File: src/rtl/jump_control_vectored.sv
// ---------------------------------------------------------------------------
// jump_control_vectored
//
// Purpose:
//   Program-counter redirect unit. It resolves direct jumps (JMP, JZ, JC),
//   accepts vectored, priority-nested interrupts onto a small return stack,
//   and unwinds that stack on RETI. Every decision is taken from the inputs
//   sampled at one rising edge, and its outputs are registered from that
//   same edge, giving a one-cycle latency.
//
// Ports:
//   clk                in   single clock; all state changes on its rising edge
//   reset              in   synchronous, active-high reset
//   jmp_address_pm     in   jump target fetched from program memory
//   current_address    in   address of the instruction currently presented
//   op                 in   opcode (6'h18 JMP, 6'h1C JZ, 6'h1E JC, 6'h10 RETI)
//   flag_ex            in   execute flags: [1] carry, [0] zero
//   irq_req            in   level interrupt requests, index 0 = highest priority
//   irq_en             in   per-line interrupt enable mask
//   jmp_loc            out  registered redirect address
//   pc_mux_sel         out  registered; 1 selects jmp_loc as the next PC
//   irq_ack            out  one-hot, one-cycle acknowledge of the accepted line
//   flag_restore       out  flags popped by RETI
//   flag_restore_valid out  one-cycle pulse qualifying flag_restore
//   depth              out  current return-stack occupancy
//   stack_err          out  one-cycle pulse on RETI while the stack is empty
// ---------------------------------------------------------------------------
module jump_control_vectored #(
    parameter int                ADDR_W      = 16,
    parameter int                NUM_IRQ     = 4,
    parameter int                STACK_DEPTH = 4,
    parameter logic [ADDR_W-1:0] VEC_BASE    = 16'hF000,
    parameter int                VEC_STRIDE  = 4,
    localparam int               DEPTH_W     = $clog2(STACK_DEPTH + 1)
) (
    input  logic               clk,
    input  logic               reset,
    input  logic [ADDR_W-1:0]  jmp_address_pm,
    input  logic [ADDR_W-1:0]  current_address,
    input  logic [5:0]         op,
    input  logic [1:0]         flag_ex,
    input  logic [NUM_IRQ-1:0] irq_req,
    input  logic [NUM_IRQ-1:0] irq_en,
    output logic [ADDR_W-1:0]  jmp_loc,
    output logic               pc_mux_sel,
    output logic [NUM_IRQ-1:0] irq_ack,
    output logic [1:0]         flag_restore,
    output logic               flag_restore_valid,
    output logic [DEPTH_W-1:0] depth,
    output logic               stack_err
);

    localparam logic [5:0] OP_JMP  = 6'h18;
    localparam logic [5:0] OP_JZ   = 6'h1C;
    localparam logic [5:0] OP_JC   = 6'h1E;
    localparam logic [5:0] OP_RETI = 6'h10;

    // Return stack: saved address, saved flags and the priority level that
    // was entered, one slot per nesting level.
    logic [ADDR_W-1:0]  r_stk_addr [STACK_DEPTH];
    logic [1:0]         r_stk_flag [STACK_DEPTH];
    logic [2:0]         r_stk_prio [STACK_DEPTH];
    logic [DEPTH_W-1:0] r_depth;

    logic [ADDR_W-1:0]  r_jmp_loc;
    logic               r_pc_mux_sel;
    logic [NUM_IRQ-1:0] r_irq_ack;
    logic [1:0]         r_flag_restore;
    logic               r_flag_restore_valid;
    logic               r_stack_err;

    logic [NUM_IRQ-1:0] w_elig;
    logic [2:0]         w_win_idx;
    logic               w_any;
    logic [DEPTH_W-1:0] w_top_idx;
    logic [2:0]         w_top_prio;
    logic [ADDR_W-1:0]  w_top_addr;
    logic [1:0]         w_top_flag;
    logic               w_is_reti;
    logic               w_accept;
    logic               w_pop;
    logic               w_err;
    logic               w_jump_taken;
    logic [ADDR_W-1:0]  w_vec_addr;

    // Priority encoder: scanning downward leaves the lowest eligible index.
    always_comb begin
        w_elig    = irq_req & irq_en;
        w_any     = |w_elig;
        w_win_idx = 3'd0;
        for (int k = NUM_IRQ - 1; k >= 0; k--) begin
            w_win_idx = w_elig[k] ? 3'(k) : w_win_idx;
        end
    end

    // Top-of-stack read; only meaningful when the stack is non-empty.
    always_comb begin
        w_top_idx  = r_depth - DEPTH_W'(1);
        w_top_prio = 3'd0;
        w_top_addr = '0;
        w_top_flag = 2'b00;
        for (int k = 0; k < STACK_DEPTH; k++) begin
            w_top_prio = (w_top_idx == DEPTH_W'(k)) ? r_stk_prio[k] : w_top_prio;
            w_top_addr = (w_top_idx == DEPTH_W'(k)) ? r_stk_addr[k] : w_top_addr;
            w_top_flag = (w_top_idx == DEPTH_W'(k)) ? r_stk_flag[k] : w_top_flag;
        end
    end

    // Conditional-jump resolution from the opcode and execute flags.
    always_comb begin
        w_jump_taken = 1'b0;
        case (op)
            OP_JMP:  w_jump_taken = 1'b1;
            OP_JZ:   w_jump_taken = flag_ex[0];
            OP_JC:   w_jump_taken = flag_ex[1];
            default: w_jump_taken = 1'b0;
        endcase
    end

    // Decision arbitration. An interrupt is never taken in a RETI cycle, so
    // a pending request is re-judged next cycle against the popped level.
    // Guarding push with the room check and pop with the empty check keeps
    // depth inside 0..STACK_DEPTH without wrapping.
    always_comb begin
        w_is_reti  = (op == OP_RETI);
        w_accept   = w_any && !w_is_reti
                     && (r_depth < DEPTH_W'(STACK_DEPTH))
                     && ((r_depth == DEPTH_W'(0)) || (w_win_idx < w_top_prio));
        w_pop      = w_is_reti && (r_depth != DEPTH_W'(0));
        w_err      = w_is_reti && (r_depth == DEPTH_W'(0));
        w_vec_addr = VEC_BASE + (ADDR_W'(w_win_idx) * ADDR_W'(VEC_STRIDE));
    end

    // State and registered outputs. Accept outranks a coincident jump: the
    // jump is dropped and its own address is saved so it re-executes later.
    always_ff @(posedge clk) begin
        if (reset) begin
            r_depth              <= '0;
            r_jmp_loc            <= '0;
            r_pc_mux_sel         <= 1'b0;
            r_irq_ack            <= '0;
            r_flag_restore       <= 2'b00;
            r_flag_restore_valid <= 1'b0;
            r_stack_err          <= 1'b0;
            for (int k = 0; k < STACK_DEPTH; k++) begin
                r_stk_addr[k] <= '0;
                r_stk_flag[k] <= 2'b00;
                r_stk_prio[k] <= 3'd0;
            end
        end else begin
            r_pc_mux_sel         <= 1'b0;
            r_irq_ack            <= '0;
            r_flag_restore_valid <= 1'b0;
            r_stack_err          <= 1'b0;
            if (w_accept) begin
                for (int k = 0; k < STACK_DEPTH; k++) begin
                    if (r_depth == DEPTH_W'(k)) begin
                        r_stk_addr[k] <= current_address;
                        r_stk_flag[k] <= flag_ex;
                        r_stk_prio[k] <= w_win_idx;
                    end else begin
                        r_stk_addr[k] <= r_stk_addr[k];
                    end
                end
                r_depth      <= r_depth + DEPTH_W'(1);
                r_jmp_loc    <= w_vec_addr;
                r_pc_mux_sel <= 1'b1;
                r_irq_ack    <= NUM_IRQ'(1) << w_win_idx;
            end else if (w_pop) begin
                r_depth              <= r_depth - DEPTH_W'(1);
                r_jmp_loc            <= w_top_addr;
                r_pc_mux_sel         <= 1'b1;
                r_flag_restore       <= w_top_flag;
                r_flag_restore_valid <= 1'b1;
            end else if (w_err) begin
                r_stack_err <= 1'b1;
            end else if (w_jump_taken) begin
                r_jmp_loc    <= jmp_address_pm;
                r_pc_mux_sel <= 1'b1;
            end else begin
                r_jmp_loc <= r_jmp_loc;
            end
        end
    end

    assign jmp_loc            = r_jmp_loc;
    assign pc_mux_sel         = r_pc_mux_sel;
    assign irq_ack            = r_irq_ack;
    assign flag_restore       = r_flag_restore;
    assign flag_restore_valid = r_flag_restore_valid;
    assign depth              = r_depth;
    assign stack_err          = r_stack_err;

endmodule

File: config.mk
export PLATFORM = ihp-sg13g2
export DESIGN_NAME = jump_control_vectored
export DESIGN_NICKNAME = d
export VERILOG_FILES = /design/src/rtl/jump_control_vectored.sv
export SDC_FILE = /design/constraint.sdc
export NUM_CORES = 1
export LEC_CHECK = 0
export ABC_AREA = 0
export BUFFER_PORTS_ARGS = -buffer_cell sg13g2_buf_2
export CORE_MARGIN = 25
export CORE_UTILIZATION = 57
export DETAILED_ROUTE_END_ITERATION = 12
export PLACE_DENSITY = 0.81
export SLEW_MARGIN = 15
export SYNTH_ARGS = -nofsm -noshare
export SYNTH_HDL_FRONTEND = slang
export SYNTH_SLANG_ARGS = --single-unit
File: constraint.sdc
create_clock -name clk -period 2.1 [get_ports clk]
set_clock_uncertainty 0.2 [all_clocks]
set_input_delay 0.105 -clock clk [delete_from_list [all_inputs] [get_ports clk]]
set_output_delay 0.105 -clock clk [all_outputs]
set_load 0.01 [all_outputs]
==> results.md, run 1 <==
- Leak Pwr: between 300 and 400 nW
- CORE AREA: around 0.017 mm²
- Register area: roughly 0.0053 mm²
- Inserted Diodes: 0
- DP Cell Count: between 700 and 800
- Worst Setup Start Kind: input port
- Setup crit end kind: flip-flop
- Crit path largest cell delay: 430 ps
- Max Root-Sink Buffers: 2
- Vias in the first global route: just over 5000
- RSZ-0062 raised after global routing: false
- Mapped Cells: around 570
- TritonCTS clock tree: built
- Crit path cell chain: dlygate4sd3_1, buf_2, nand2_1, dlygate4sd3_1, nand2_1, dlygate4sd3_1, nor4_1, dlygate4sd3_1
- Clock Latency Late Sink: 340 ps
- Via count: approximately 4900
- Pin count of the biggest net entering global routing: 17
- PnR worst setup slack: about 52 ps
- Overall Power: roughly 5.6 mW
- Syn_area_per_cell: between 15 and 20 µm²
- Initial Utilization: between 50% and 60%
- Metal4 wire len: between 1000 and 1500 µm
- Max cap viols: 0
- Bufs and invs on worst path: 5
- Area grow syn2layout: 28.98%
- Share of cells above drive strength 1: a little over an eighth
- Failing checks: fanout limit
- Slew HR: 81.91%
- Clock edge transition at the registers on the reported setup and hold paths: around 40 ps
- Final slew viol count: 0
- Root Buffer: buf_4
- Final hold vios: 0
- Most frequent cell on the critical path: dlygate4sd3_1
- Hpwl dp: roughly 16000 µm
- Initial antenna violation count: 0
- Synth top cells by count: 108 x dfrbpq_1, 62 x inv_1, 53 x a22oi_1, 53 x o21ai_1, 51 x nand2_1
- Final antenna-violating net count: 0
- Number of port buffers: between 70 and 80
- Final Util: between 70 and 80%
- Synthesized cell area: slightly below 0.01 mm²
- Synth Register Bits: around 110
- Post-synth top area share: between 50% and 60%
- # nets final: 893
- Htree depth: 4
- Area occupied by multi-input gates: ~0.0035 mm²
- Die Y: about 180 µm
- Status: finished, violations left
- GPL Wtd Cong: 0.5514
- Crit Path Category: input port to flip-flop
- I/O pin count: about 80
- FILL cells: slightly above 700
- DR WL Metal3: approximately 9600 µm
- Metal2 Routed Length: roughly 11000 µm
- Sequential-to-total area share from yosys stat: 54.89%
- Layout Cells excl Fill: approximately 850
- Tap cells: 0
- Global route overflow: 0
- Worst VDD drop: ~5000 µV
- Row count: 34
- Final wirelength: about 22000 µm
- Slowest-stage cell, CP: dlygate4sd3_1
- Max Fclk: between 400 and 500 MHz
- Worst path required time: around 2100 ps
- PwrDens: 453.2 mW/mm²
- Final Setup Violations: 0
- Routed wirelength normalized by instance count: approximately 26 µm
- Crit path max fanout: 3
- CP Data Arrival Time: slightly above 2000 ps
- Vias per cell: approximately 5.8
- First-pass GRT wire length: between 30000 and 40000 µm
- YS warnings: 1
- CP top delay family: buffers and inverters
- DRC viols: 0
- Yosys cell types: 32
- Hold/Removal Path Class: input port to flip-flop
- Post-synth top area cell: dfrbpq_1
- CTS buffer count: 17
- CTS sink cnt: around 110
- Tcrit/Tclk final: a little over nine tenths
- Worst slew pin tran: roughly 450 ps
- Setup TNS: 0 ps
- Synth Flop Type: dfrbpq_1
- Top layer used by detailed routing: Metal5
- Min Tclk post-route: a little over 2000 ps
- DP Worst Slack: ~130 ps
- Die Area: 0.03242 mm²
- Top cells by area, synth: dfrbpq_1 55%, a22oi_1 6.0%, o21ai_1 5.0%
- Initial DRC Count: ~310
- 1st-pass router iterations: 5
- Most frequent cell after synthesis: dfrbpq_1
- Chip width: between 150 and 200 µm
- Max-fanout violation count: 1
- Tot GR Track Use: under 10%
[area by class of cell]
class	instances	area share, %
Clock buffer	17	3.151
Clock inverter	4	0.1751
Inverter	62	2.714
Multi-Input combinational cell	352	28.49
Sequential cell	108	42.54
Tie cell	108	6.303
Timing Repair Buffer	194	16.62
[layer usage]
layer   GRT usage [%]  up-vias
Metal5              0        -
Metal1              -     2464
Metal4        0.09488        2
Metal2          22.53     2253
Metal3          14.40      178
[power by group]
part	total [mW]	internal, mW	switching (mW)
combinational	1.17	0.501	0.671
clock	1.07	0.581	0.485
sequential	3.40	3.26	0.135
total	5.64	4.34	1.29
[worst paths after layout]
kind,from,endpoint,slack (ps),cells after the start
max,irq_en[0],irq_ack[1],50,8
min,op[4],stack_err,40,5
max reg2reg,depth[2],irq_ack[1],120,10
min reg2reg,jmp_loc[13],jmp_loc[13],100,2
[cell families after synthesis]
kind of cell,count (synthesis),share of synthesized area (%)
simple gates,173,15.70
xor+xnor,1,0.1506
other cells,1,0.07529
flops,108,54.89
compound gates,153,16.07
buf+inv,107,8.413
mux,25,4.706
[through the flow]
step	hold WS [ps]	instance area [µm²]
3_3_place_gp	85.43	11130
6_report	38.31	12440
4_1_cts	19.33	12340
5_1_grt	26.89	12440
3_5_place_dp	87.96	11130
2_1_floorplan	0.5667	10420
[sequential cells by signal, indices dropped and copies added, names as in the netlist]
| name | cells |
|---|---|
| r_stk_addr | 64 |
| jmp_loc | 16 |
| r_stk_flag | 8 |
| r_stk_prio | 8 |
| irq_ack | 4 |
| depth | 3 |
| flag_restore | 2 |
| flag_restore_valid | 1 |
| pc_mux_sel | 1 |
| stack_err | 1 |
[timing repair]
item,CTS,global route
setup endpoints to repair,0,44
setup buffers,0,9
hold buffers,49,0
gates resized for setup,0,5
endpoints found under the hold margin,99,0
[cell usage in the layout (no fill, tap or decap), types with 4 or more instances in the layout]
cell and count:
buf_2 83, nor2b_1 45, nor4_2 4, and2_1 9, o21ai_1 53, buf_8 19
nor4_1 12, dlygate4sd3_1 49, nor2_1 29, dfrbpq_1 108, a221oi_1 9, nand2_1 51
mux2_1 25, buf_1 57, tiehi 108, a21o_1 5, nand3_1 8, a22oi_1 53
a21oi_1 33, inv_1 66
[worst reg2reg max path, stage delays in order (launching register included)]
cell	delay, ps
dfrbpq_1	190
buf_1	120
and2_1	100
a22oi_1	140
nand3_1	120
a221oi_1	190
buf_2	140
or2_2	130
buf_2	110
nor4_1	40
dlygate4sd3_1	390
(Power assumes the default switching activity.)
==> inputs of run 2 (changes only) <==
- ABC_AREA: 0 -> 1
- BUFFER_PORTS_ARGS: -buffer_cell sg13g2_buf_2 -> not set
- CORE_UTILIZATION: 57 -> 62
- DONT_BUFFER_PORTS: not set -> 1
- PLACE_DENSITY: 0.81 -> 0.82
==> results.md, run 2 <==
- GPL Wtd Cong: between 0.5 and 0.6
- Metal4 Use GR: less than 1%
- Die Y: about 180 µm
- CP startpoint: depth[2]
- Top cells by area, synth: dfrbpq_1 52%, nand2_1 12%, nand3_1 5.5%
- Metal2 Usage GRT: between 20 and 25%
- Commonest cells after routing, fill and taps aside: 166 x nand2_1, 108 x tiehi, 106 x dfrbpq_1, 61 x nand3_1, 59 x o21ai_1
- RSZ-0062 raised after global routing: false
- Post-synth top area share: between 50% and 60%
- Multiplexer share of the synthesized area: 0%
- Mapped Cells: roughly 660
- Synth Register Bits: approximately 110
- Synth Flop Type: dfrbpq_1
- Simple-gate area share of the yosys netlist: 31.23%
- Final slew viol count: 0
- 1st-pass router iterations: 4
- Int Pwr: 4.224 mW
- Final Setup Violations: 0
- Metal3 usage: ~14%
- Final wirelength: 22190 µm
- Chip width: roughly 180 µm
- DRC viols: 0
- Most frequent cell on the critical path: nand2_1
- CP Data Arrival Time: 1910 ps
- Crit path largest cell delay: 260 ps
- Worst path required time: ~2100 ps
- Tap cells: 0
- Combinational Power Share: 20.6%
- DP Cell Count: 786
- Final antenna-violating net count: 0
- Min Tclk post-route: 1888 ps
- First-pass GRT wire length: about 34000 µm
- Share of cells above drive strength 1: under 10%
- Number of port buffers: 0
- Synth top cells by count: 166 x nand2_1, 108 x dfrbpq_1, 61 x nand3_1, 59 x o21ai_1, 46 x nor2b_1
- Slew HR: a little over four fifths
- Top reg by flops: r_stk_addr
- Hold slack: approximately 14 ps
- Vias in the first global route: roughly 4900
- Sequential-to-total area share from yosys stat: a little over half
- Initial Utilization: roughly 64%
- Reg2Reg Launch Point: depth[2]
- TritonCTS clock tree: built
- Synthesized cell area: 0.01012 mm²
- Largest family of logic cells by synthesized area: simple AND/OR/NAND/NOR gates
- Pin count of the biggest net entering global routing: 17
- Max cap viols: 0
- Worst slew pin tran: between 400 and 500 ps
- Leak Pwr: approximately 310 nW
- Hold_sp: irq_req[2]
- Setup TNS: 0 ps
- Clock edge transition at the registers on the reported setup and hold paths: approximately 40 ps
- Layout Cells excl Fill: 860
- Yosys cell types: 29
- Compound-Gate Fraction of Synth Area: a little under a tenth
- PwrDens: 466.0 mW/mm²
- Psw: 1.421 mW
- Crit path max fanout: 8
- CORE AREA: roughly 0.016 mm²
- # nets final: 908
- Global route overflow: 0
- Slowest-stage cell, CP: dfrbpq_1
- Final hold vios: 0
- Worst VDD drop: between 7000 and 8000 µV
- Tcrit/Tclk final: between 80% and 90%
- Setup crit end kind: flip-flop
- Hold/Removal Path Class: input port to flip-flop
- Most frequent cell after synthesis: nand2_1
- Post-synth top area cell: dfrbpq_1
- Clock Latency Late Sink: between 300 and 400 ps
- Most used routing layer in global routing: Metal2
- Inserted Diodes: 0
- Root Buffer: buf_4
- Largest register FFs: between 60 and 70
- Routed wirelength normalized by instance count: 25.80 µm
- XOR/XNOR Fraction of Synth Area: less than 1%
- Initial antenna violation count: 0
- Max-fanout violation count: 1
- Htree depth: 4
- Crit path cell chain: buf_2, nor2_2, nand2_1, nand2_1, nor2_1, nor2_1, nor2_1, nand2_2, nand2_2, buf_1, nand2_1, o21ai_1, nand2_1
- Sequential Power Share: about three fifths
- CTS sink cnt: ~110
- YS warnings: 1
- Die Area: between 0.03 and 0.04 mm²
- Vias per cell: between 5 and 6
- Initial DRC Count: ~290
- Max Root-Sink Buffers: 2
- Switching share of power: 25.17%
- Tot GR Track Use: a little under a tenth
- Clock Power Share: a little under a fifth
- Max Fclk: 529.6 MHz
- Row count: 33
- Syn_area_per_cell: between 15 and 20 µm²
- Via count: approximately 5000
- Failing checks: fanout limit
- Crit Path Category: flip-flop to flip-flop
- I/O pin count: 78
- CTS buffer count: 17
- Commonest non-fill, non-tap cell in the layout: nand2_1
- Worst Setup Start Kind: flip-flop
- Area grow syn2layout: 19.66%
- Status: finished, violations left
- Hpwl dp: 16710 µm
run 2: path summary, 6_finish.rpt:
kind / to / slack (ps) / depth (start not counted)
min reg2reg: r_stk_addr[3][9] / 90 / 2
min: irq_ack[0] / 10 / 6
max: jmp_loc[12] / 210 / 13
max reg2reg: jmp_loc[12] / 210 / 13
run 2: what timing repair did:
action | CTS | global route
setup buffers | 0 | 5
hold endpoints to repair | 106 | 9
pin swaps | 0 | 2
gates resized for setup | 1 | 9
endpoints found under the setup margin | 2 | 77
hold buffers | 43 | 4
run 2: kinds of logic (layout without fill, tap and decap cells):
family                 after synthesis  in the layout
other                                1            108
flip-flops                         108            108
AND/OR/NAND/NOR                    376            376
AO/OA/AOI/OAI                       98             98
XOR/XNOR                             1              1
buffers and inverters               78            169
run 2: per-stage QoR:
step	power (mW)	cell area, µm²	setup WS (ps)	utilization, %
after global placement	4.459	10860	168.5	68.44
after detailed placement	4.504	10860	67.35	68.44
final	5.645	12110	211.8	76.34
after floorplan	4.282	10900	516.7	-
after global routing	5.879	12110	23.85	76.34
after CTS	5.613	11980	6.602	75.51
run 2: area by class of cell:
cell class	count	area, µm²
tie cells	108	783.8
fillers	666	3754
flip-flops and latches	108	5294
inverters	31	177.8
multi-input cells	475	4117
repair buffers	117	1326
clock inverters	4	21.77
clock buffers	17	391.9
run 2: metal layers:
metal   part of all wire (%)  routed length [µm]  vias to the layer above
Metal1                     -                   -                     2557
Metal4                   5.0                1115                        4
Metal2                    51               11360                     2243
Metal3                    44                9666                      208
Metal5                  0.19                  43                        -
run 2: worst max-delay path: cells and delay by family (launching register included):
family | cells | cell delay [ps]
simple gates | 10 | 810
buf+inv | 2 | 350
flops | 1 | 260
compound gates | 1 | 160
run 2: power groups by stage:
stage	clock, mW	combinational (mW)	sequential, mW
floorplan	0	0.903	3.38
global placement	0	1.01	3.45
detailed placement	0	1.05	3.46
CTS	1.07	1.12	3.42
global route	1.14	1.28	3.45
finish	1.06	1.17	3.42
==> inputs of run 3 (changes only) <==
- ABC_AREA: 1 -> not set
- CORE_UTILIZATION: 62 -> 50
- PLACE_DENSITY: 0.82 -> 0.68
==> results.md, run 3 (same netlist as run 1, synthesis figures left out) <==
- Vias per cell: approximately 6.0
- TritonCTS clock tree: built
- Sequential Power Share: between 60 and 70%
- Max cap viols: 0
- Bufs and invs on worst path: 4
- Largest register FFs: 64
- CORE AREA: about 0.019 mm²
- Hpwl dp: approximately 16000 µm
- Hold slack: -1.923 ps
- Worst VDD drop: ~12000 µV
- Final wirelength: 22440 µm
- Clock Latency Late Sink: around 350 ps
- Metal3 usage: approximately 14%
- Psw: between 1 and 1.5 mW
- I/O pin count: 78
- Inserted Diodes: 0
- Hold/Removal Path Class: input port to flip-flop
- Crit path max fanout: 8
- Crit path cell chain: buf_1, nor2b_1, a22oi_1, a22oi_1, a221oi_1, buf_2, nor4_2, buf_1, nand2_1, o21ai_1, dlygate4sd3_1
- Number of port buffers: 0
- Top reg by flops: r_stk_addr
- Area grow syn2layout: 24.80%
- Leak Pwr: approximately 490 nW
- Worst Setup Start Kind: flip-flop
- CP Data Arrival Time: about 2000 ps
- Clock Power Share: ~19%
- Final Setup Violations: 0
- Setup TNS: 0 ps
- Via count: 4723
- Max-fanout violation count: 1
- # nets final: roughly 830
- Metal2 Usage GRT: 19.11%
- Initial Utilization: 51.25%
- Global route overflow: 0
- Htree depth: 4
- 1st-pass router iterations: 5
- PwrDens: 463.9 mW/mm²
- Status: finished, violations left
- DP Cell Count: around 680
- Vias in the first global route: 4923
- FILL cells: 926
- Tot GR Track Use: around 8.3%
- Worst slew pin tran: roughly 460 ps
- Max Fclk: approximately 500 MHz
- Row count: 36
- Crit path largest cell delay: about 400 ps
- Die Area: 0.03567 mm²
- Initial DRC Count: between 200 and 300
- Commonest cells after routing, fill and taps aside: 108 x dfrbpq_1, 108 x tiehi, 72 x dlygate4sd3_1, 66 x inv_1
- Share of cells above drive strength 1: under 10%
- Tap cells: 0
- GPL Wtd Cong: 0.5827
- Switching share of power: between 20% and 30%
- Chip width: 188.9 µm
- First-pass GRT wire length: ~34000 µm
- Int Pwr: roughly 4.3 mW
- Final slew viol count: 0
- Max Root-Sink Buffers: 2
- Die Y: 188.9 µm
- Setup crit end kind: flip-flop
- Slew HR: between 80 and 90%
- Min Tclk post-route: between 2000 and 2500 ps
- CTS sink cnt: ~110
- Metal2 Routed Length: about 11000 µm
- Metal4 Use GR: less than 1%
- Initial antenna violation count: 0
- Slowest-stage cell, CP: dlygate4sd3_1
- Final antenna-violating net count: 0
- Combinational Power Share: between 10% and 20%
- Layout Cells excl Fill: slightly below 800
- Worst path required time: between 2000 and 2500 ps
- DRC viols: 0
- DR WL Metal3: about 11000 µm
- Root Buffer: buf_4
- Final hold vios: 1
- Failing checks: hold timing, fanout limit
- Routed wirelength normalized by instance count: ~29 µm
- Tcrit/Tclk final: a little over nine tenths
- CP top delay family: buffers and inverters
- Crit Path Category: flip-flop to flip-flop
- Metal4 wire len: around 840 µm
- RSZ-0062 raised after global routing: false
- Most used routing layer in global routing: Metal2
- Pin count of the biggest net entering global routing: 36
- CTS buffer count: 17
- Clock edge transition at the registers on the reported setup and hold paths: ~40 ps
run 3: routing by layer:
metal / part of all wire [%] / vias up
Metal4: 3.7 / 3
Metal2: 48 / 2223
Metal1: - / 2343
Metal5: 0.16 / -
Metal3: 48 / 154
run 3: path summary, 6_finish.rpt:
path	from	slack, ps	to	cells past startpoint
hold reg to reg	r_stk_flag[3][0]	100	r_stk_flag[3][0]	2
hold / removal	reset	-2	irq_ack[3]	2
setup / recovery	depth[2]	100	r_stk_flag[1][1]	11
setup reg to reg	depth[2]	100	r_stk_flag[1][1]	11
run 3: timing repair:
item                                    CTS  global route
gates resized for setup                   0             5
hold buffers                             72             1
setup buffers                             0             3
endpoints found under the hold margin   106             1
endpoints found under the setup margin    0            34
run 3: final cells by class:
cell class	count	area [µm²]	share of cell area, %
tie cells	108	783.8	6.514
flip-flops and latches	108	5291	43.97
multi-input cells	352	3540	29.42
inverters	62	337.5	2.805
repair buffers	134	1667	13.86
clock buffers	17	391.9	3.257
clock inverters	4	21.77	0.1809
run 3: power groups by stage:
stage,logic [mW],registers (mW),clock network (mW)
3_3_place_gp,0.855,3.48,0
2_1_floorplan,0.765,3.41,0
6_report,1.05,3.45,1.08
5_1_grt,1.15,3.47,1.17
3_5_place_dp,0.878,3.49,0
4_1_cts,1.01,3.45,1.10
run 3: stage by stage:
step	setup slack (ps)	area, µm²	utilization [%]	total power [mW]
after floorplan	439.2	10420	-	4.173
after global placement	175.4	10350	55.00	4.333
after detailed placement	130.2	10350	55.00	4.363
after CTS	5.266	11940	63.45	5.557
after global routing	11.87	12030	63.97	5.798
final	98.14	12030	63.97	5.582
